File: src/rtl/ram_ctrl_pkg.sv
// Shared definitions for the single-port RAM request controller.
//   RAM_ADDR_W / RAM_DATA_W : default RAM geometry (16 x 8-bit)
//   REQ_A / REQ_B           : requester ids carried in the response tag
//   tag_t                   : in-flight tag {rd, id} riding the RAM latency
package ram_ctrl_pkg;

    localparam int RAM_ADDR_W = 4;
    localparam int RAM_DATA_W = 8;

    localparam logic REQ_A = 1'b0;
    localparam logic REQ_B = 1'b1;

    typedef struct packed {
        logic rd;   // slot carries a read that must be answered
        logic id;   // requester that issued it
    } tag_t;

    localparam tag_t TAG_IDLE = '{rd: 1'b0, id: REQ_A};

endpackage

File: src/rtl/rr_arbiter2.sv
// Two-input round-robin arbiter.
//   clk, rst_n : clock, async active-low reset
//   req[1:0]   : request lines (bit 0 = A, bit 1 = B)
//   gnt[1:0]   : one-hot grant, combinational, never without matching req
// A tie goes to the requester favoured by the pointer; the pointer then
// flips to favour the other one. Any grant counts as an accept since the
// grant is the ready of a valid/ready handshake.
module rr_arbiter2 (
    input  logic       clk,
    input  logic       rst_n,
    input  logic [1:0] req,
    output logic [1:0] gnt
);

    logic prio_q, prio_d;   // 0: A wins a tie, 1: B wins a tie

    always_comb begin
        gnt    = 2'b00;
        prio_d = prio_q;
        case (req)
            2'b01:   gnt = 2'b01;
            2'b10:   gnt = 2'b10;
            2'b11:   gnt = prio_q ? 2'b10 : 2'b01;
            default: gnt = 2'b00;
        endcase
        if (gnt[0])      prio_d = 1'b1;
        else if (gnt[1]) prio_d = 1'b0;
    end

    always_ff @(posedge clk or negedge rst_n) begin
        if (!rst_n) prio_q <= 1'b0;
        else        prio_q <= prio_d;
    end

endmodule

File: src/rtl/ram_sp_arbiter.sv
// Two-requester front end for an external single-port synchronous-read RAM.
//   clk, reset_n                 : clock, async active-low reset
//   a_* / b_*                    : request (valid/ready/write/addr/wdata) and
//                                  read response (rvalid pulse + rdata)
//   ram_address/data_in/write_en : registered RAM port drive
//   ram_data_out                 : RAM read data (registered inside the RAM)
// Accepted request at edge E drives the RAM from flops; the RAM acts at E+1;
// the read data is steered back at E+2 using a tag that follows the request.
module ram_sp_arbiter
    import ram_ctrl_pkg::*;
#(
    parameter int ADDR_W = RAM_ADDR_W,
    parameter int DATA_W = RAM_DATA_W
) (
    input  logic              clk,
    input  logic              reset_n,
    input  logic              a_valid,
    output logic              a_ready,
    input  logic              a_write,
    input  logic [ADDR_W-1:0] a_addr,
    input  logic [DATA_W-1:0] a_wdata,
    output logic              a_rvalid,
    output logic [DATA_W-1:0] a_rdata,
    input  logic              b_valid,
    output logic              b_ready,
    input  logic              b_write,
    input  logic [ADDR_W-1:0] b_addr,
    input  logic [DATA_W-1:0] b_wdata,
    output logic              b_rvalid,
    output logic [DATA_W-1:0] b_rdata,
    output logic [ADDR_W-1:0] ram_address,
    output logic [DATA_W-1:0] ram_data_in,
    output logic              ram_write_en,
    input  logic [DATA_W-1:0] ram_data_out
);

    logic [1:0] gnt;

    rr_arbiter2 u_arb (
        .clk   (clk),
        .rst_n (reset_n),
        .req   ({b_valid, a_valid}),
        .gnt   (gnt)
    );

    assign a_ready = gnt[0];
    assign b_ready = gnt[1];

    logic [ADDR_W-1:0] ram_address_q, ram_address_d;
    logic [DATA_W-1:0] ram_data_in_q, ram_data_in_d;
    logic              ram_write_en_q, ram_write_en_d;
    tag_t              tag1_q, tag1_d, tag2_q, tag2_d;
    logic              a_rvalid_q, a_rvalid_d, b_rvalid_q, b_rvalid_d;
    logic [DATA_W-1:0] a_rdata_q, a_rdata_d, b_rdata_q, b_rdata_d;

    logic              sel_write;
    logic [ADDR_W-1:0] sel_addr;
    logic [DATA_W-1:0] sel_wdata;

    always_comb begin
        sel_write      = gnt[1] ? b_write : a_write;
        sel_addr       = gnt[1] ? b_addr  : a_addr;
        sel_wdata      = gnt[1] ? b_wdata : a_wdata;

        ram_address_d  = ram_address_q;
        ram_data_in_d  = ram_data_in_q;
        ram_write_en_d = 1'b0;
        tag1_d         = TAG_IDLE;
        if (|gnt) begin
            ram_address_d  = sel_addr;
            ram_data_in_d  = sel_wdata;
            ram_write_en_d = sel_write;
            tag1_d         = '{rd: ~sel_write, id: gnt[1]};
        end

        // Stage 1 is the RAM's own access cycle; the tag just moves along.
        tag2_d     = tag1_q;

        a_rvalid_d = tag2_q.rd && (tag2_q.id == REQ_A);
        b_rvalid_d = tag2_q.rd && (tag2_q.id == REQ_B);
        a_rdata_d  = a_rvalid_d ? ram_data_out : a_rdata_q;
        b_rdata_d  = b_rvalid_d ? ram_data_out : b_rdata_q;
    end

    always_ff @(posedge clk or negedge reset_n) begin
        if (!reset_n) begin
            ram_address_q  <= '0;
            ram_data_in_q  <= '0;
            ram_write_en_q <= 1'b0;
            tag1_q         <= TAG_IDLE;
            tag2_q         <= TAG_IDLE;
            a_rvalid_q     <= 1'b0;
            b_rvalid_q     <= 1'b0;
            a_rdata_q      <= '0;
            b_rdata_q      <= '0;
        end else begin
            ram_address_q  <= ram_address_d;
            ram_data_in_q  <= ram_data_in_d;
            ram_write_en_q <= ram_write_en_d;
            tag1_q         <= tag1_d;
            tag2_q         <= tag2_d;
            a_rvalid_q     <= a_rvalid_d;
            b_rvalid_q     <= b_rvalid_d;
            a_rdata_q      <= a_rdata_d;
            b_rdata_q      <= b_rdata_d;
        end
    end

    assign ram_address  = ram_address_q;
    assign ram_data_in  = ram_data_in_q;
    assign ram_write_en = ram_write_en_q;
    assign a_rvalid     = a_rvalid_q;
    assign b_rvalid     = b_rvalid_q;
    assign a_rdata      = a_rdata_q;
    assign b_rdata      = b_rdata_q;

endmodule

File: config.mk
export PLATFORM = asap7
export DESIGN_NAME = ram_sp_arbiter
export DESIGN_NICKNAME = d
export VERILOG_FILES = /design/src/rtl/ram_ctrl_pkg.sv /design/src/rtl/rr_arbiter2.sv /design/src/rtl/ram_sp_arbiter.sv
export SDC_FILE = /design/constraint.sdc
export NUM_CORES = 1
export LEC_CHECK = 0
export CORE_MARGIN = 1
export CORE_UTILIZATION = 55
export CORNER = BC
export CTS_CLUSTER_SIZE = 10
export DETAILED_ROUTE_END_ITERATION = 10
export DONT_BUFFER_PORTS = 1
export PLACE_DENSITY = 0.71
export RECOVER_POWER = 50
export SLEW_MARGIN = 30
export SYNTH_ARGS = -nofsm -noshare
export SYNTH_HDL_FRONTEND = slang
export SYNTH_SLANG_ARGS = --single-unit
File: constraint.sdc
# times in ps, capacitances in fF
create_clock -name clk -period 162 [get_ports clk]
set_input_delay 32.4 -clock clk [delete_from_list [all_inputs] [get_ports clk]]
set_output_delay 32.4 -clock clk [all_outputs]
set_load 10 [all_outputs]
==> results.yml, run 1 <==
run_status:
  status: "complete, but fails checks"
  violations: "setup timing"
placed_design:
  hpwl_um: 343
  portBuffers: 0
  pre_cts_ws_ps: 18.5
  gp_congestion: 0.564
  dpl_cell_area_um2: 27.4
floorplanning:
  initial_core_util_pct: 57.7
  num_rows: 24
  die_area_um2: 76.5
  io_pins: 71
  core_area_um2: 43.4
  die_w_um: 8.75
  fp.dieH_um: 8.75
logic_synthesis:
  yosysWarnings: 1
  ys_types: 17
  yosys.area.top_type_share_pct: 54.5
  syn_area_per_cell_um2: 0.146
  yosysTopAreaCell: "DFFASRHQNx1"
  synthTopCellsByCount: "38 x INVx1, 36 x DFFASRHQNx1, 27 x AO21x1"
  async_flop_share_pct: 100
  yosysMostFrequentCell: "INVx1"
  synth_top_flop_cell: "DFFASRHQNx1"
  synthesis.area_um2: 25.0
  seq_area_frac_synth_pct: 54.5
  netlist_top_cells_area: "DFFASRHQNx1 55%, AO21x1 9.4%, AND3x1 7.0%"
  ys_seq_elements: 36
  netlist_instances: 172
power_and_ir_drop:
  power_density_nw_per_um2: 32800
  power_w: 0.00100
  ir_drop_mv: 5.73
  p_leak_nw: 12.2
timing:
  grt_setup_unrepaired: "yes"
  finalSetupViolations: 2
  setup_ws_ps: -5.20
  min_period_ps: 167
  report.final.slew_viol_count: 0
  hold_viol: 0
  setup-tns-final_ps: -8.03
  period_share_pct: 103
  worstMarginPinSlew_ps: 111
  skew_ps: 3.02
  fmax_mhz: 5980
  relSlewSlack_pct: 65.3
finish:
  nets: 279
  synthToLayoutAreaGrowth_pct: 22.1
  finalCoreUtilization_pct: 70.5
  n_antenna_cell: 0
  final_area_um2: 30.6
  drive_gt1_share_pct: 24.0
routing:
  drt.antenna.violating_nets: 0
  wirelength_um: 492
  m4_length_um: 78
  vias: 1810
  drt-m2-wl_um: 147
  drtPass1Iterations: 4
  route.m3.wl_um: 218
  vias_per_cell: 6.24
  maxUsedRoutingLayer: "M5"
  drt_iter0_markers: 35
  drc: 0
  wl_per_cell_um: 1.70
clock_network:
  cts_buffers: 5
  clkSinkCount: 36
  clockRootBuffer: "BUFx2"
  cts_max_level: 2
  cts_buffer_depth: 2
  clk_latency_ps: 38
  path_clk_slew_ps: 24
  cts_tree: "built"
setup_path:
  slowest_delay_ps: 48
  critPathSlowestCell: "DFFASRHQNx1"
  cp_top_family: "flip-flops"
  cp_max_fo: 3
  critical_path_class: "register to output port"
  required_ps: 130
  critPathArrivalTime_ps: 135
  path_buf_inv: 1
  worst_setup_path_end_kind: "output port"
  start_kind: "register"
  worstPathCellList: "BUFx3, OA21x2"
global_routing:
  grt_pass1_vias: 1785
  overflow: 0
  grt_pass1_wl_um: 791
  grt_use_total_pct: 8.05
  grt_max_degree: 39
worst_hold_path:
  hp-class: "primary input to register"
job:
  maxCapViolations: 0
[power by group]
| part | total [W] | internal (W) | switching, W |
|---|---|---|---|
| Combinational | 0.000404 | 0.000105 | 0.000299 |
| Sequential | 0.000389 | 0.000352 | 0.0000364 |
| Clock | 0.000211 | 0.000100 | 0.000111 |
| Total | 0.00100 | 0.000558 | 0.000446 |
[flip-flops by register name, summed over array words and instances, names as in the netlist]
signal        flops
u_arb.prio_q      1
b_rvalid          1
tag1_q            2
a_rdata           8
tag2_q            2
a_rvalid          1
ram_data_in       8
b_rdata           8
ram_write_en      1
ram_address       4
[metrics by stage]
step | hold slack, ps | instances
after floorplan | 15.5 | 207
after global placement | 16.1 | 251
after detailed placement | 16.1 | 251
after CTS | 0.888 | 286
after global routing | 0.107 | 290
final | 2.39 | 290
[area by class of cell]
class | instances | area [um^2]
inverters | 38 | 1.69
clock buffers | 7 | 0.714
clock inverters | 1 | 0.0729
multi-input cells | 88 | 8.73
well taps | 48 | 1.40
repair buffers | 36 | 2.74
fillers | 219 | 12.8
flip-flops and latches | 36 | 13.6
tie cells | 36 | 1.57
[cell families (layout without fill, tap and decap cells)]
group	after synthesis	in the layout	share of synthesized area (%)
buffers and inverters	47	82	10.5
other	1	36	0.175
DFF	36	36	54.5
AOI/OAI and AO/OA	44	44	19.2
and+or+nand+nor	44	44	15.6
[cells in the final DEF, fill, tap and decap left out]
cell type / netlist / final
NAND2x1: 2 / 2
AO221x2: 9 / 9
AND3x1: 20 / 20
NOR2x1: 20 / 20
INVx1: 38 / 36
OA21x2: 2 / 2
OR3x1: 1 / 1
INVx2: 0 / 2
DFFASRHQNx1: 36 / 36
INVx3: 0 / 1
BUFx3: 2 / 8
AO21x1: 27 / 27
TIEHIx1: 1 / 36
AO221x1: 3 / 3
BUFx8: 0 / 2
AND2x6: 0 / 1
AO32x1: 2 / 2
OAI21x1: 1 / 1
BUFx2: 3 / 33
[path summary, 6_finish.rpt]
path                                  from           end  slack, ps  cells after the start
hold reg to reg                  tag1_q[0]     tag2_q[0]         29                      1
min in group asynchronous          reset_n    a_rdata[6]         11                      1
hold / removal             ram_data_out[2]    a_rdata[2]          2                      2
setup reg to reg              u_arb.prio_q  ram_write_en         19                      4
setup / recovery              u_arb.prio_q       a_ready         -5                      2
max in group asynchronous          reset_n    a_rdata[7]        128                      1
[layer usage]
metal / GRT usage [%] / up-vias
M1: - / 662
M2: 14.9 / 928
M3: 15.4 / 169
M4: 5.42 / 51
M5: 4.32 / 0
M6: 0 / 0
M7: 0 / -
[repair_timing]
item                                    4_1_cts  5_1_grt
setup buffers                                 2        1
resized for setup                             1        2
endpoints found under the setup margin        1        4
pin swaps                                     2        1
hold buffers                                 25        3
endpoints found under the hold margin        58        3
Note: power is estimated with default switching activity, not from simulation.
==> inputs of run 2 (changes only) <==
- CELL_PAD_IN_SITES_DETAIL_PLACEMENT: default -> 0
- CELL_PAD_IN_SITES_GLOBAL_PLACEMENT: default -> 1
- CORE_ASPECT_RATIO: default -> 1.5
- CORE_UTILIZATION: 55 -> 48
- PLACE_DENSITY: 0.71 -> 0.78
==> run 2 against run 1 <==
Compared with the run above: the flow still finishes with violations (setup timing); hold slack worse by 0.65 ps; setup slack lost 8.4 ps; sequential power about the same; fmax decreased by 4.8%; count of clock-buffer cells in the layout is 1 higher; combinational power about the same; largest power group unchanged.
==> results.yml, run 2 (synthesis gave the netlist of run 1 again) <==
clock_network:
  cts_tree: "built"
  clk_latency_ps: 38
  cts_buffer_depth: 2
  clkSinkCount: 36
  cts_buffers: 5
  cts_max_level: 2
  path_clk_slew_ps: 24
  clockRootBuffer: "BUFx2"
floorplanning:
  die_area_um2: 85.6
  die_w_um: 7.90
  core_area_um2: 50.4
  num_rows: 32
  io_pins: 71
  fp.dieH_um: 10.8
  initial_core_util_pct: 49.7
placed_design:
  dp_cells: 268
  dpl_cell_area_um2: 28.0
  pre_cts_ws_ps: 20.6
  portBuffers: 0
  hpwl_um: 366
  gp_congestion: 0.555
timing:
  worstMarginPinSlew_ps: 117
  min_period_ps: 176
  hold_viol: 0
  skew_ps: 2.96
  period_share_pct: 108
  setup_ws_ps: -13.6
  finalSetupViolations: 2
  relSlewSlack_pct: 63.5
  grt_setup_unrepaired: "yes"
  fmax_mhz: 5690
  report.final.slew_viol_count: 0
global_routing:
  grt_pass1_wl_um: 836
  overflow: 0
  use_m4_pct: 3.87
  m2_usage_pct: 13.2
  grt_use_total_pct: 7.69
  grt_use_m3_pct: 16.4
  grt_max_degree: 39
  top_usage_layer: "M3"
  grt_pass1_vias: 1850
finish:
  layout_common_cells: "38 x INVx1, 36 x DFFASRHQNx1, 36 x TIEHIx1"
  final_area_um2: 30.9
  layout_commonest_cell: "INVx1"
  drive_gt1_share_pct: 22.5
  fin_cells: 304
  finalCoreUtilization_pct: 61.4
  nets: 277
  n_fill_cell: 288
  n_antenna_cell: 0
  synthToLayoutAreaGrowth_pct: 23.6
power_and_ir_drop:
  power_density_nw_per_um2: 31900
  ir_drop_mv: 11.1
  p_leak_nw: 12.2
  power_w: 0.000986
worst_hold_path:
  hold_path_startpoint: "b_valid"
  hp-class: "primary input to register"
setup_path:
  critical_path_class: "register to output port"
  reg2reg_slack_ps: 15
  cp-endpoint: "a_ready"
  start_kind: "register"
  r2r_end: "b_rdata[2]"
  crit_start: "u_arb.prio_q"
  critPathArrivalTime_ps: 143
  cp_max_fo: 3
  required_ps: 130
  worst_setup_path_end_kind: "output port"
  reg2reg_from: "tag2_q[0]"
  reg2regPathDepth: 4
routing:
  drc: 0
  drt_iter0_markers: 34
  wirelength_um: 512
  drtPass1Iterations: 4
  drt.antenna.violating_nets: 0
  vias: 1810
  vias_per_cell: 5.95
  wl_per_cell_um: 1.68
run_status:
  status: "complete, but fails checks"
  violations: "setup timing"
job:
  maxCapViolations: 0
==> run 2: per-layer routing <==
layer | vias up | wire length (um)
M1 | 659 | -
M2 | 964 | 145
M3 | 140 | 256
M4 | 47 | 66
M5 | 0 | 43
M6 | 0 | 0
M7 | - | 0
==> run 2: area by class of cell <==
type	instances	area [um^2]	area share [%]
Multi-Input combinational cell	89	8.88	28.7
Tap cell	64	1.87	6.03
Timing Repair Buffer	33	2.62	8.48
Tie cell	36	1.57	5.09
Sequential cell	36	13.6	44.1
Clock buffer	8	0.685	2.21
Inverter	38	1.66	5.37
==> run 2: critical path: stages (launching register included) <==
cell and delay, ps:
DFFASRHQNx1 51, BUFx6f 17, OA21x2 19, BUFx6f 17
==> run 2: report_power, final <==
part / total, W / switching, W / internal (W)
sequential: 0.000388 / 0.0000358 / 0.000352
combinational: 0.000405 / 0.000299 / 0.000106
clock: 0.000193 / 0.000108 / 0.0000849
total: 0.000986 / 0.000443 / 0.000544
==> run 2: worst min-delay path by stage <==
stage | to | slack, ps | cells past startpoint
final | u_arb.prio_q | 2 | 2
after detailed placement | a_rdata[6] | 16 | 0
after CTS | u_arb.prio_q | 1 | 2
after global routing | u_arb.prio_q | 0.2 | 2
after floorplan | a_rdata[0] | 15 | 0
after global placement | a_rdata[6] | 16 | 0
==> run 2: what timing repair did <==
| item | CTS | global route |
|---|---|---|
| resized for setup | 3 | 0 |
| pin swaps | 3 | 0 |
| cloned | 1 | 0 |
| setup buffers | 3 | 0 |
| hold buffers | 24 | 0 |
| hold endpoints to repair | 59 | 0 |
| setup endpoints to repair | 2 | 2 |
==> run 2: per-stage QoR <==
stage / hold slack (ps) / TNS, ps
2_1_floorplan: 15.5 / 0
3_3_place_gp: 16.1 / 0
3_5_place_dp: 16.2 / 0
4_1_cts: 1.15 / -16.1
5_1_grt: 0.229 / -24.9
6_report: 1.74 / -17.3
